--- config.mk ---
export PLATFORM = ihp-sg13g2
export DESIGN_NAME = gpio_in_capture
export DESIGN_NICKNAME = d
export VERILOG_FILES = /design/src/rtl/gpio_in_capture.sv
export SDC_FILE = /design/constraint.sdc
export NUM_CORES = 1
export LEC_CHECK = 0
export BUFFER_PORTS_ARGS = -buffer_cell sg13g2_buf_2
export CORE_AREA = 20 20 144 177
export CTS_BUF_LIST = sg13g2_buf_16
export DETAILED_ROUTE_END_ITERATION = 7
export DIE_AREA = 0 0 164 197
export PLACE_DENSITY = 0.8
export RECOVER_POWER = 100
export SLEW_MARGIN = 10
export SYNTH_ARGS = -nofsm -noshare
export SYNTH_HDL_FRONTEND = slang
export SYNTH_SLANG_ARGS = --single-unit
--- constraint.sdc ---
create_clock -name clk -period 1.33 [get_ports clk]
set_input_delay 0.0665 -clock clk [delete_from_list [all_inputs] [get_ports clk]]
set_output_delay 0.0665 -clock clk [all_outputs]
set_load 0.02 [all_outputs]
--- src/rtl/gpio_in_capture.sv ---
// rtl/gpio_in_capture.sv - synchronized, debounced GPIO input capture with edge-pending interrupt
module gpio_in_capture #(
    parameter int WIDTH    = 8,
    parameter int DEBOUNCE = 5000,
    parameter int CTR_BITS = 13
) (
    input  logic             clk,
    input  logic             rst_n,
    input  logic [WIDTH-1:0] gpio_in,
    input  logic [WIDTH-1:0] rise_ena,
    input  logic [WIDTH-1:0] fall_ena,
    input  logic [WIDTH-1:0] clr,
    output logic [WIDTH-1:0] level,
    output logic [WIDTH-1:0] pending,
    output logic             irq
);

    localparam logic [CTR_BITS-1:0] RELOAD = CTR_BITS'(DEBOUNCE - 1);

    logic [WIDTH-1:0]    s1;
    logic [WIDTH-1:0]    s2;
    logic [CTR_BITS-1:0] cnt [WIDTH];
    logic [WIDTH-1:0]    upd;
    logic [WIDTH-1:0]    rise;
    logic [WIDTH-1:0]    fall;
    logic [WIDTH-1:0]    set;
    logic [WIDTH-1:0]    pending_next;

    // A bit updates when s2 has disagreed with level for DEBOUNCE edges (counter already at 0).
    always_comb begin
        upd = '0;
        for (int i = 0; i < WIDTH; i++) begin
            upd[i] = (s2[i] != level[i]) && (cnt[i] == '0);
        end
        rise         = upd & s2;
        fall         = upd & ~s2;
        set          = (rise & rise_ena) | (fall & fall_ena);
        pending_next = set | (pending & ~clr);
    end

    always_ff @(posedge clk or negedge rst_n) begin
        if (!rst_n) begin
            s1      <= '0;
            s2      <= '0;
            level   <= '0;
            pending <= '0;
            irq     <= 1'b0;
            for (int i = 0; i < WIDTH; i++) begin
                cnt[i] <= RELOAD;
            end
        end else begin
            s1      <= gpio_in;
            s2      <= s1;
            level   <= level ^ upd;
            pending <= pending_next;
            irq     <= |pending_next;
            for (int i = 0; i < WIDTH; i++) begin
                if ((s2[i] == level[i]) || (cnt[i] == '0)) begin
                    cnt[i] <= RELOAD;
                end else begin
                    cnt[i] <= cnt[i] - CTR_BITS'(1);
                end
            end
        end
    end

endmodule

After elaboration in Yosys (flattened, before gate mapping)
Cells that the tools add are included.
- output and inout bits: 17
- word-level logic and storage cells: 80
- input bits: 34
- flip-flop bits (word level): 137
- eq/ne operators: 16
- add/sub/neg operators: 8
- bitwise gates (word level): 10
- reduce and logical (&&, ||, !) cells: 25
- muxes and demuxes: 8
- operator list (operator ; number):
    $logic_not A13 Y1 ; 8
    $mux W13 ; 8
    $sub A13 B1 Y13 const B ; 8
    $and A8 B8 Y8 ; 5
    $not A8 Y8 ; 2
    $or A8 B8 Y8 ; 2
    $eq A1 B1 Y1 ; 8
    $logic_and A1 B1 Y1 ; 8
    $logic_or A1 B1 Y1 ; 8
    $ne A1 B1 Y1 ; 8
    $reduce_or A8 Y1 ; 1
    $xor A8 B8 Y8 ; 1

Logic depth before layout (Yosys ltp)
Gate-level depths: netlist of the first run.
- depth in word-level cells: 7
- mapped depth: 7
- mapped depth without buffers: 6

Least setup slack after synthesis of the first run
No wires, ideal clock.
- path type: register -> register
- from: register cnt[39] (netlist bit)
- to: register cnt[49] (netlist bit)
- stages on the path, launching flop included: 8
- clock period less this slack: 1188 ps
- setup time: 125 ps
- arrival: 1063 ps
- slack: 142 ps
- required time: 1205 ps
- path buffers: 1
- path through: dfrbpq_1 -> nand3_1 -> or4_1 -> buf_1 -> nor2_1 -> nand2_1 -> or3_1 -> a21oi_1
- longest elaborated chain between the ends: 3
- elaborated cells between the ends (all ways): 4
- those cells by class: add/sub (1); mux (1); reduce/logical (2)
- RTL lines (what ; line ; RTL):
    start, declared ; 22 ; logic [CTR_BITS-1:0] cnt [WIDTH];
    start signal, assigned by index ; 61 ; cnt[i] <= cnt[i] - CTR_BITS'(1);
    branches (longest 2 deep; another with $sub A13 B1 Y13) ; - ;
    $mux W13 (*) ; 58 ; if ((s2[i] == level[i]) || (cnt[i] == '0)) begin
Every way passes the cells marked *.

Worst setup path in the final report of the first run
- from: register cnt[39] (netlist bit)
- to: register irq
- longest elaborated chain between the ends: 7
- elaborated cells between the ends (all ways): 9
- those cells by class: bitwise (6); reduce/logical (3)
- RTL lines (what ; line ; RTL):
    $logic_not A13 Y1 (*) ; 33 ; upd[i] = (s2[i] != level[i]) && (cnt[i] == '0);
    $logic_and A1 B1 Y1 (*) ; 33 ;
    $and A8 B8 Y8, on equally long branches ; 35, 36 ;
    $and A8 B8 Y8 ; 37 ; set = (rise & rise_ena) | (fall & fall_ena);
    $or A8 B8 Y8 (*) ; 37 ;
    $or A8 B8 Y8 (*) ; 38 ; pending_next = set | (pending & ~clr);
    via pending_next[4] ; 27 ; logic [WIDTH-1:0] pending_next;
    $reduce_or A8 Y1 (*) ; 56 ; irq <= |pending_next;
    end signal, assigned ; 56 ;
    end, declared ; 15 ; output logic irq
Mark *: on every way through the listed nets, which the timed path passes. The rest lies on a longest branch.

==> metrics, run 1 <==
outcome finished with violations; failing checks max-fanout violations; share of the core filled with cells in the final layout 75.2%; fraction of the mapped netlist area in compound gates 3.72%; worst slew pin tran 0.297 ns; number of max-fanout violations in the final report 1; maximum buffer depth of the clock tree 3; ratio of cells with drive above 1 in the final layout 13.8%; area share of and/or/nand/nor cells after synthesis 21.8%; antenna violations before repair 0; Distinct cells, synth 27; Clock H-tree levels 5; class of the most critical hold timing path in2reg; tightest slew margin relative to the limit 88.2%; f_max 762 MHz; number of vias per cell 6.07; estimated wirelength of the detail-placed design 11700 um; largest family of logic cells by synthesized area simple AND/OR/NAND/NOR gates; critical path peak fanout 6; TritonCTS Buffers 49; Design Area, Final 14100 sq um; initial core utilization 57.8%; destination of the worst register-to-register timing path irq; insertion delay of the later-clocked pin in the worst-skew pair 0.28 ns; hold_sp clr[1]; leading register cell type out of synthesis sg13g2_dfrbpq_1; Seq cells post-synth 137; library cell used as clock root buffer sg13g2_buf_16; Syn Std Cell Area 10800 sq um; horizontal die dimension 164 um; Site Rows 40; critical path launch point type flip-flop; power density cells 929 nW/um^2; reported leakage power 0.422 uW; via count of the first global-routing pass 4512; Mapped Cells 557; synth-to-layout area growth 30.2%; average routed wire per standard cell 25.4 um; number of diodes 0; Fin Clk Skew 0.00619 ns; Die H 197 um; number of cells traversed by the worst hold path 3; number of well taps 0; clock tree from TritonCTS built; final layout net count 752; library cell contributing the largest single delay on the critical path sg13g2_or4_1; Buf+Inv Stages, Crit Path 0; 1st-iter DRT viols 195; number of max-cap violations 0; period utilization 98.7%; clock net sink count 137; PortBufs 50; worst setup path class reg2reg; final hold slack 0.0194 ns; Post-Synthesis Mean Instance Area 19.4 sq um; Crit path max-delay family simple AND/OR/NAND/NOR gates; shortest clock period the worst path allows after layout 1.31 ns; via total after detailed routing 4401; wire length of the first global-routing pass 28900 um; area enclosed by the die boundary 32300 sq um; post-route ant nets 0; critical path required time 1.49 ns; clock-pin slew on the worst setup and hold paths 0.02 ns; most numerous cell on the critical path sg13g2_nand3_1; placer congestion estimate 0.533; pin count of the biggest net entering global routing 17; multiplexer share of the synthesized area 1.36%; grt ovf 0; startpoint of the most critical register-to-register path cnt[39]; synth warn 1; area post-placement 11500 sq um; core area 18700 sq um; endpoints failing setup 0; boundary pin count 51; setup slack on the worst flop-to-flop path 0.02 ns; share of the yosys chip area belonging to registers 62.0%; Remaining DRCs 0; Mapped Nets 591; first-pass detailed-route iteration total 4; endpoint of the worst hold path pending[1]; Max Transition Viols Final 0; WP data arrival 1.47 ns; xor-xnor portion of the synthesized cell area 9.80%; sort of element at the end of the critical path flip-flop; Tot GR Track Use 7.74%; hold violation count in the final report 0; maximum single-stage delay on the critical path 0.28 ns; cell depth of the worst flop-to-flop path 6; Routed Wire Length 18400 um; Critical Path, Cell by Cell nand3_1, or4_1, or3_1, o21ai_1, nor4_1, nand3_1; worst voltage drop across the vdd grid 10.9 mV
-- metal layers --
| metal | part of all wire, % | wire length, um | track usage, % |
|---|---|---|---|
| Metal5 | 0.12 | 23 | 0 |
| Metal4 | 3.2 | 595 | 0 |
| Metal3 | 39 | 7200 | 11.0 |
| Metal2 | 58 | 10600 | 21.0 |
-- worst min-delay path, cell delays in order --
cell and delay [ns]:
sg13g2_buf_2 0.05, sg13g2_nand2b_1 0.07, sg13g2_o21ai_1 0.07
-- kinds of logic (layout without fill, tap and decap cells) --
kind of cell	Yosys count	in the layout
xor gates and xnor gates	73	73
buffers and inverters	21	189
DFF	137	137
and+or+nand+nor	275	275
muxes	8	8
AOI/OAI and AO/OA	43	43
-- sequential cells by signal, indices dropped and copies added (netlist names) --
name / count
cnt: 104
level: 8
pending: 8
s1: 8
s2: 8
irq: 1
-- cell type report --
type                            instances  area (sq um)
Sequential cell                       137          6710
Fill cell                             704          4640
Multi-Input combinational cell        399          3980
Clock buffer                           49          2220
Timing Repair Buffer                  120          1060
Inverter                               11          59.9
Clock inverter                          9          49.0
-- what timing repair did --
| item | CTS | global route |
|---|---|---|
| setup endpoints to repair | 0 | 44 |
| hold buffers | 10 | 0 |
| endpoints found under the hold margin | 10 | 0 |
| setup buffers | 0 | 17 |
| resized for setup | 0 | 4 |
-- per-stage QoR --
stage / setup WS (ns) / TNS [ns] / instances / power (uW)
after floorplan: 0.142 / 0 / 557 / 5840
after global placement: 0.112 / 0 / 638 / 5960
after detailed placement: 0.0683 / 0 / 640 / 5970
after CTS: 0.0163 / 0 / 708 / 13100
after global routing: -0.0530 / -0.114 / 725 / 13400
final: 0.0168 / 0 / 725 / 13100
-- Yosys cell counts (2+ instances only) --
master	count	area [sq um]
sg13g2_o21ai_1	16	145
sg13g2_mux2_1	7	127
sg13g2_inv_1	11	59.9
sg13g2_or2_1	5	45.4
sg13g2_nor3_1	20	181
sg13g2_xnor2_1	39	566
sg13g2_nand2_1	28	203
sg13g2_nand4_1	7	76.2
sg13g2_nand2b_1	23	209
sg13g2_and2_1	5	45.4
sg13g2_buf_2	3	27.2
sg13g2_nor4_2	2	43.5
sg13g2_nor2b_1	28	254
sg13g2_buf_1	7	50.8
sg13g2_nand3_1	21	191
sg13g2_nor4_1	3	32.7
sg13g2_dfrbpq_1	137	6710
sg13g2_xor2_1	34	494
sg13g2_a21oi_1	20	181
sg13g2_a22oi_1	7	75.9
sg13g2_nor2_1	116	842
sg13g2_nand3b_1	8	102
sg13g2_or3_1	2	25.4
sg13g2_nor3_2	5	81.6
-- cell usage in the layout (no fill, tap or decap), types with 7 or more instances in the layout --
cell type | synthesis | layout
sg13g2_buf_16 | 0 | 49
sg13g2_nand3b_1 | 8 | 8
sg13g2_nor2_1 | 116 | 115
sg13g2_buf_1 | 7 | 70
sg13g2_mux2_1 | 7 | 7
sg13g2_nand4_1 | 7 | 7
sg13g2_a22oi_1 | 7 | 7
sg13g2_nand3_1 | 21 | 21
sg13g2_nor2b_1 | 28 | 27
sg13g2_inv_1 | 11 | 20
sg13g2_xor2_1 | 34 | 34
sg13g2_dfrbpq_1 | 137 | 137
sg13g2_a21oi_1 | 20 | 20
sg13g2_dlygate4sd3_1 | 0 | 10
sg13g2_buf_2 | 3 | 37
sg13g2_o21ai_1 | 16 | 16
sg13g2_nand2b_1 | 23 | 22
sg13g2_nand2_1 | 28 | 28
sg13g2_xnor2_1 | 39 | 39
sg13g2_nor3_1 | 20 | 20
-- report_power, final --
part / total, uW / switching (uW) / internal [uW]
logic: 245 / 135 / 110
registers: 5720 / 45.8 / 5670
clock network: 7110 / 1770 / 5350
-- how the worst max path moves through the flow --
stage	start	end	slack (ns)	depth (start not counted)
after global placement	cnt[39]	irq	0.11	6
final	cnt[39]	irq	0.02	6
after CTS	cnt[78]	cnt[90]	0.02	6
after floorplan	cnt[39]	cnt[49]	0.14	7
after global routing	cnt[39]	irq	-0.05	6
after detailed placement	cnt[0]	cnt[3]	0.07	5
(Power assumes the default switching activity.)
==> run 2: changes to the inputs <==
--- a/config.mk
+++ b/config.mk
@@ -6,11 +6,10 @@
 export NUM_CORES = 1
 export LEC_CHECK = 0
 export BUFFER_PORTS_ARGS = -buffer_cell sg13g2_buf_2
-export CORE_AREA = 20 20 144 177
+export CORE_AREA = 20 20 179 221
 export CTS_BUF_LIST = sg13g2_buf_16
 export DETAILED_ROUTE_END_ITERATION = 7
-export DIE_AREA = 0 0 164 197
-export PLACE_DENSITY = 0.8
+export DIE_AREA = 0 0 199 241
 export RECOVER_POWER = 100
 export SLEW_MARGIN = 10
 export SYNTH_ARGS = -nofsm -noshare
==> run 2 against run 1 <==
- non-clock buffer count increased by 5
- wire length decreased by 4.7%
- flip-flop and latch count unchanged
- the run still ends with max-fanout violations unresolved
- via count decreased by 4.7%
- sequential power about the same
==> metrics, run 2 (same netlist as run 1, synthesis figures left out) <==
outcome finished with violations; failing checks max-fanout violations; Clock H-tree levels 5 (unchanged); leading cell types in the layout, fill and taps excluded sg13g2_dfrbpq_1 (137), sg13g2_nor2_1 (116), sg13g2_buf_1 (76); worst slew pin tran 0.273 ns (-0.0233 ns); via total after detailed routing 4194 (-4.7%); number of well taps 0 (unchanged); area enclosed by the die boundary 48000 sq um (+48%); Metal2 GRT Util 13.4% (-7.6 points); cell depth of the worst flop-to-flop path 6 (unchanged); number of diodes 0 (unchanged); estimated wirelength of the detail-placed design 12700 um (+8.3%); total instance count after detailed placement 642 (+0.31%); clock net sink count 137 (unchanged); critical path required time 1.48 ns (about the same); 1st-iter DRT viols 138 (-29%); Worst Setup Slack post-DPL 0.0346 ns (-0.0337 ns); Metal3 capacity usage during global routing 7.24% (-3.7 points); shortest clock period the worst path allows after layout 1.22 ns (-0.0929 ns); Critical Path, Cell by Cell nand3_1, nor3_2, nor2b_2, nand2b_1, xor2_1, nor2_1; post-route ant nets 0 (unchanged); tightest slew margin relative to the limit 89.1% (+0.93 points); first-pass detailed-route iteration total 4 (unchanged); share of the core filled with cells in the final layout 45.4% (-30 points); endpoints failing setup 0 (unchanged); Tot GR Track Use 4.99% (-2.7 points); worst setup path class reg2reg; Crit path max-delay family simple AND/OR/NAND/NOR gates; busiest metal layer after global routing Metal2; grt ovf 0 (unchanged); synth-to-layout area growth 30.7%; Metal4 track demand over resource 0% (unchanged); number of vias per cell 5.75 (-5.4%); antenna violations before repair 0 (unchanged); power density cells 927 nW/um^2 (-0.18%); core area 31100 sq um (+66%); reported leakage power 1.17 uW (+180%); number of stages on the worst setup path 6 (unchanged); boundary pin count 51 (unchanged); critical path launch point type flip-flop; pin count of the biggest net entering global routing 17 (unchanged); critical path peak fanout 6 (unchanged); wire length of the first global-routing pass 28100 um (-2.8%); library cell contributing the largest single delay on the critical path sg13g2_nor3_2; final hold slack 0.0325 ns (+0.0131 ns); f_max 820 MHz (+7.6%); Remaining DRCs 0 (unchanged); final layout net count 757 (+0.66%); Die H 241 um (+22%); number of max-cap violations 0 (unchanged); aggregate negative setup slack 0 ns (unchanged); placer congestion estimate 0.519 (-2.7%); via count of the first global-routing pass 4455 (-1.3%); number of flip-flops under the largest register name 104 (unchanged); WP data arrival 1.37 ns (-0.10 ns); insertion delay of the later-clocked pin in the worst-skew pair 0.29 ns (about the same); final worst setup slack 0.110 ns (+0.0929 ns); library cell used as clock root buffer sg13g2_buf_16; PortBufs 50 (unchanged); worst voltage drop across the vdd grid 9.69 mV (-11%); clock-pin slew on the worst setup and hold paths 0.02 ns (about the same); ratio of cells with drive above 1 in the final layout 13.4% (-0.37 points); period utilization 91.7% (-7.0 points); setup slack on the worst flop-to-flop path 0.11 ns (+0.09 ns); Buf+Inv Stages, Crit Path 0 (unchanged); number of max-fanout violations in the final report 1 (unchanged); most frequent standard cell in the layout excluding fill and tap cells sg13g2_dfrbpq_1; number of cells traversed by the worst hold path 3 (unchanged); class of the most critical hold timing path in2reg; fin cells 730 (+0.69%); clock tree from TritonCTS built; hold violation count in the final report 0 (unchanged); Fin Clk Skew 0.0153 ns (+0.00911 ns); maximum buffer depth of the clock tree 3 (unchanged); # fillers 1765 (+150%); TritonCTS Buffers 49 (unchanged); sort of element at the end of the critical path flip-flop; initial core utilization 34.7% (-23 points); Routed Wire Length 17600 um (-4.7%); maximum single-stage delay on the critical path 0.23 ns (-0.05 ns); Site Rows 52 (+30%); horizontal die dimension 199 um (+21%); Max Transition Viols Final 0 (unchanged); Most flops, register cnt; average routed wire per standard cell 24.1 um (-5.4%)
## run 2: changes by cell type in the layout (fill, tap and decap cells not counted), sizes merged
cell         before  now
buf             159  163
dlygate4sd3      10   11
## run 2: metal layers
metal,vias up,wire length [um]
Metal1,2292,-
Metal2,1865,10500
Metal3,37,6870
Metal4,0,159
Metal5,-,0
## run 2: area by class of cell
class                           instances  area, sq um  area share, %
Multi-Input combinational cell        399         3990           28.2
Inverter                               11         59.9          0.424
Sequential cell                       137         6710           47.5
Clock buffer                           49         2220           15.7
Timing Repair Buffer                  125         1100           7.79
Clock inverter                          9         49.0          0.347
## run 2: repair_timing
action	in CTS	in global routing
endpoints found under the setup margin	0	31
hold buffers	11	0
gates resized for setup	0	5
setup buffers	0	19
endpoints found under the hold margin	11	0
## run 2: path summary, 6_finish.rpt
check	startpoint	endpoint
max	cnt[0]	cnt[7]
min	clr[5]	pending[5]
max reg2reg	cnt[0]	cnt[7]
min reg2reg	s1[3]	s2[3]
max in group asynchronous	rst_n	cnt[60]
min in group asynchronous	rst_n	cnt[37]
## run 2: tightest hold or removal path, delay by kind of cell
family        cells  cell delay [ns]
simple gates      2             0.14
buf+inv           1             0.05
## run 2: power breakdown
part | internal (uW) | switching [uW]
clock | 5350 | 1800
sequential | 5670 | 43.7
combinational | 109 | 129
## run 2: per-stage QoR
step                total power, uW  cell area [sq um]
floorplan                      5840              10800
global placement               5970              11600
detailed placement             5980              11600
CTS                           13200              14000
global route                  13400              14100
finish                        13100              14100
==> run 3: changes to the inputs <==
--- a/config.mk
+++ b/config.mk
@@ -10,6 +10,7 @@
 export CTS_BUF_LIST = sg13g2_buf_16
 export DETAILED_ROUTE_END_ITERATION = 7
 export DIE_AREA = 0 0 199 241
+export PLACE_DENSITY = 0.51
 export RECOVER_POWER = 100
 export SLEW_MARGIN = 10
 export SYNTH_ARGS = -nofsm -noshare
==> run 3 against run 2 <==
- the flow still finishes with violations (max-fanout violations)
- clock skew down 0.012 ns
- first-iteration DRC count up 2.2%
- sequential share of layout area up 0.31 points
- clock power about the same
- global-route usage up 0.079 points
- combinational power about the same
- non-clock buffer count down 8
- largest power group unchanged
==> metrics, run 3 (same netlist as run 1, synthesis figures left out) <==
pin count of the biggest net entering global routing 17 (unchanged); critical path peak fanout 4 (-2); aggregate negative setup slack 0 ns (unchanged); critical path required time 1.49 ns (about the same); number of well taps 0 (unchanged); worst slew pin tran 0.467 ns (+0.194 ns); estimated wirelength of the detail-placed design 12600 um (-0.49%); Clk network pwr share 54.5% (about the same); via count of the first global-routing pass 4465 (+0.22%); ratio of cells with drive above 1 in the final layout 12.9% (-0.54 points); fin cells 722 (-1.1%); area enclosed by the die boundary 48000 sq um (unchanged); class of the most critical hold timing path in2reg; Die H 241 um (unchanged); number of max-cap violations 0 (unchanged); Fin Clk Skew 0.00322 ns (-0.0121 ns); insertion delay of the later-clocked pin in the worst-skew pair 0.29 ns (about the same); Worst Setup SP cnt[13]; Remaining DRCs 0 (unchanged); startpoint of the most critical register-to-register path cnt[13]; endpoints failing setup 0 (unchanged); number of flip-flops under the largest register name 104 (unchanged); sort of element at the end of the critical path flip-flop; Site Rows 52 (unchanged); RSZ-0062 raised after global routing true; power density cells 931 nW/um^2 (+0.47%); PortBufs 50 (unchanged); total instance count after detailed placement 646 (+0.62%); 1st-iter DRT viols 141 (+2.2%); clock net sink count 137 (unchanged); placer congestion estimate 0.494 (-4.8%); antenna violations before repair 0 (unchanged); crit path capture irq; setup slack on the worst flop-to-flop path 0.09 ns (-0.02 ns); critical path launch point type flip-flop; most frequent standard cell in the layout excluding fill and tap cells sg13g2_dfrbpq_1; Total Power Consumption 13100 uW (-0.17%); Most flops, register cnt; worst voltage drop across the vdd grid 13.9 mV (+43%); average routed wire per standard cell 23.6 um (-2.0%); grt ovf 0 (unchanged); Tot GR Track Use 5.07% (+0.079 points); library cell used as clock root buffer sg13g2_buf_16; wire length of the first global-routing pass 27800 um (-0.84%); number of cells traversed by the worst hold path 3 (unchanged); maximum buffer depth of the clock tree 3 (unchanged); part of the power in combinational logic 1.8% (about the same); clock tree from TritonCTS built; core area 31100 sq um (unchanged); P_sw 1950 uW (-1.1%); boundary pin count 51 (unchanged); TritonCTS Buffers 49 (unchanged); Max Transition Viols Final 0 (unchanged); internal portion of total power 11100 uW (about the same); hold violation count in the final report 0 (unchanged); via total after detailed routing 4146 (-1.1%); cell depth of the worst flop-to-flop path 7 (+1); period utilization 93.3% (+1.6 points); sequential cell fraction of total power 43.7% (about the same); WP data arrival 1.40 ns (+0.03 ns); number of max-fanout violations in the final report 1 (unchanged); f_max 806 MHz (-1.7%); clock-pin slew on the worst setup and hold paths 0.02 ns (about the same); Clock H-tree levels 5 (unchanged); shortest clock period the worst path allows after layout 1.24 ns (+0.0206 ns); initial core utilization 34.7% (unchanged); destination of the worst register-to-register timing path irq; Routed Wire Length 17000 um (-3.1%); share of the core filled with cells in the final layout 45.1% (-0.29 points); tightest slew margin relative to the limit 81.4% (-7.7 points); synth-to-layout area growth 29.8%; failing checks max-fanout violations; outcome finished with violations; number of diodes 0 (unchanged); switch share 14.9% (-0.14 points); horizontal die dimension 199 um (unchanged); hold_sp clr[1]; reported leakage power 1.17 uW (-0.20%); post-route ant nets 0 (unchanged); worst setup path class reg2reg; first-pass detailed-route iteration total 4 (unchanged); number of vias per cell 5.74 (about the same); final layout net count 749 (-1.1%); leading cell types in the layout, fill and taps excluded sg13g2_dfrbpq_1 (137), sg13g2_nor2_1 (116), sg13g2_buf_1 (71)
run 3: changes by cell type in the layout (fill, tap and decap cells not counted), sizes merged:
cell  delta
buf      -8
run 3: how the worst min path moves through the flow:
stage | slack [ns] | end
2_1_floorplan | 0.1 | s1[0]
3_3_place_gp | 0.16 | s1[6]
3_5_place_dp | 0.16 | s1[2]
4_1_cts | 0.04 | pending[4]
5_1_grt | 0.04 | pending[4]
6_report | 0.07 | pending[1]
run 3: worst max-delay path, cell delays in order (launching register included):
cell,delay [ns]
sg13g2_dfrbpq_1,0.21
sg13g2_nand3_1,0.13
sg13g2_nor4_2,0.18
sg13g2_nand4_1,0.23
sg13g2_o21ai_1,0.14
sg13g2_buf_2,0.13
sg13g2_nor4_1,0.06
sg13g2_nand3_1,0.04
run 3: area by class of cell:
type | instances | area, sq um
Inverter | 11 | 59.9
Sequential cell | 137 | 6710
Clock buffer | 49 | 2220
Fill cell | 1806 | 17100
Clock inverter | 9 | 49.0
Multi-Input combinational cell | 399 | 3970
Timing Repair Buffer | 117 | 1030
run 3: timing repair:
| item | in CTS | in global routing |
|---|---|---|
| setup buffers | 2 | 5 |
| gates resized for setup | 0 | 4 |
| setup endpoints to repair | 1 | 16 |
| hold buffers | 11 | 0 |
| pin swaps | 2 | 6 |
| hold endpoints to repair | 11 | 0 |
run 3: metrics by stage:
| stage | hold slack (ns) | setup slack (ns) | area, sq um |
|---|---|---|---|
| global placement | 0.158 | -0.0783 | 11600 |
| global route | 0.0414 | -0.0282 | 14000 |
| CTS | 0.0384 | 0.00367 | 14000 |
| detailed placement | 0.158 | -0.0754 | 11600 |
| finish | 0.0668 | 0.0891 | 14000 |
| floorplan | 0.0987 | 0.142 | 10800 |
run 3: power groups by stage:
stage | Combinational (uW) | Clock [uW] | Sequential (uW)
after detailed placement | 222 | 0 | 5750
after global routing | 267 | 7420 | 5720
after CTS | 244 | 7210 | 5720
after floorplan | 97.8 | 0 | 5740
final | 237 | 7130 | 5710
after global placement | 217 | 0 | 5750
run 3: routing by layer:
metal	wire (um)	up-vias	track usage, %	share of wire, %
Metal2	10200	1840	13.7	60
Metal5	0	-	0	0
Metal4	138	0	0	0.81
Metal3	6730	30	7.30	40
Metal1	-	2276	-	-
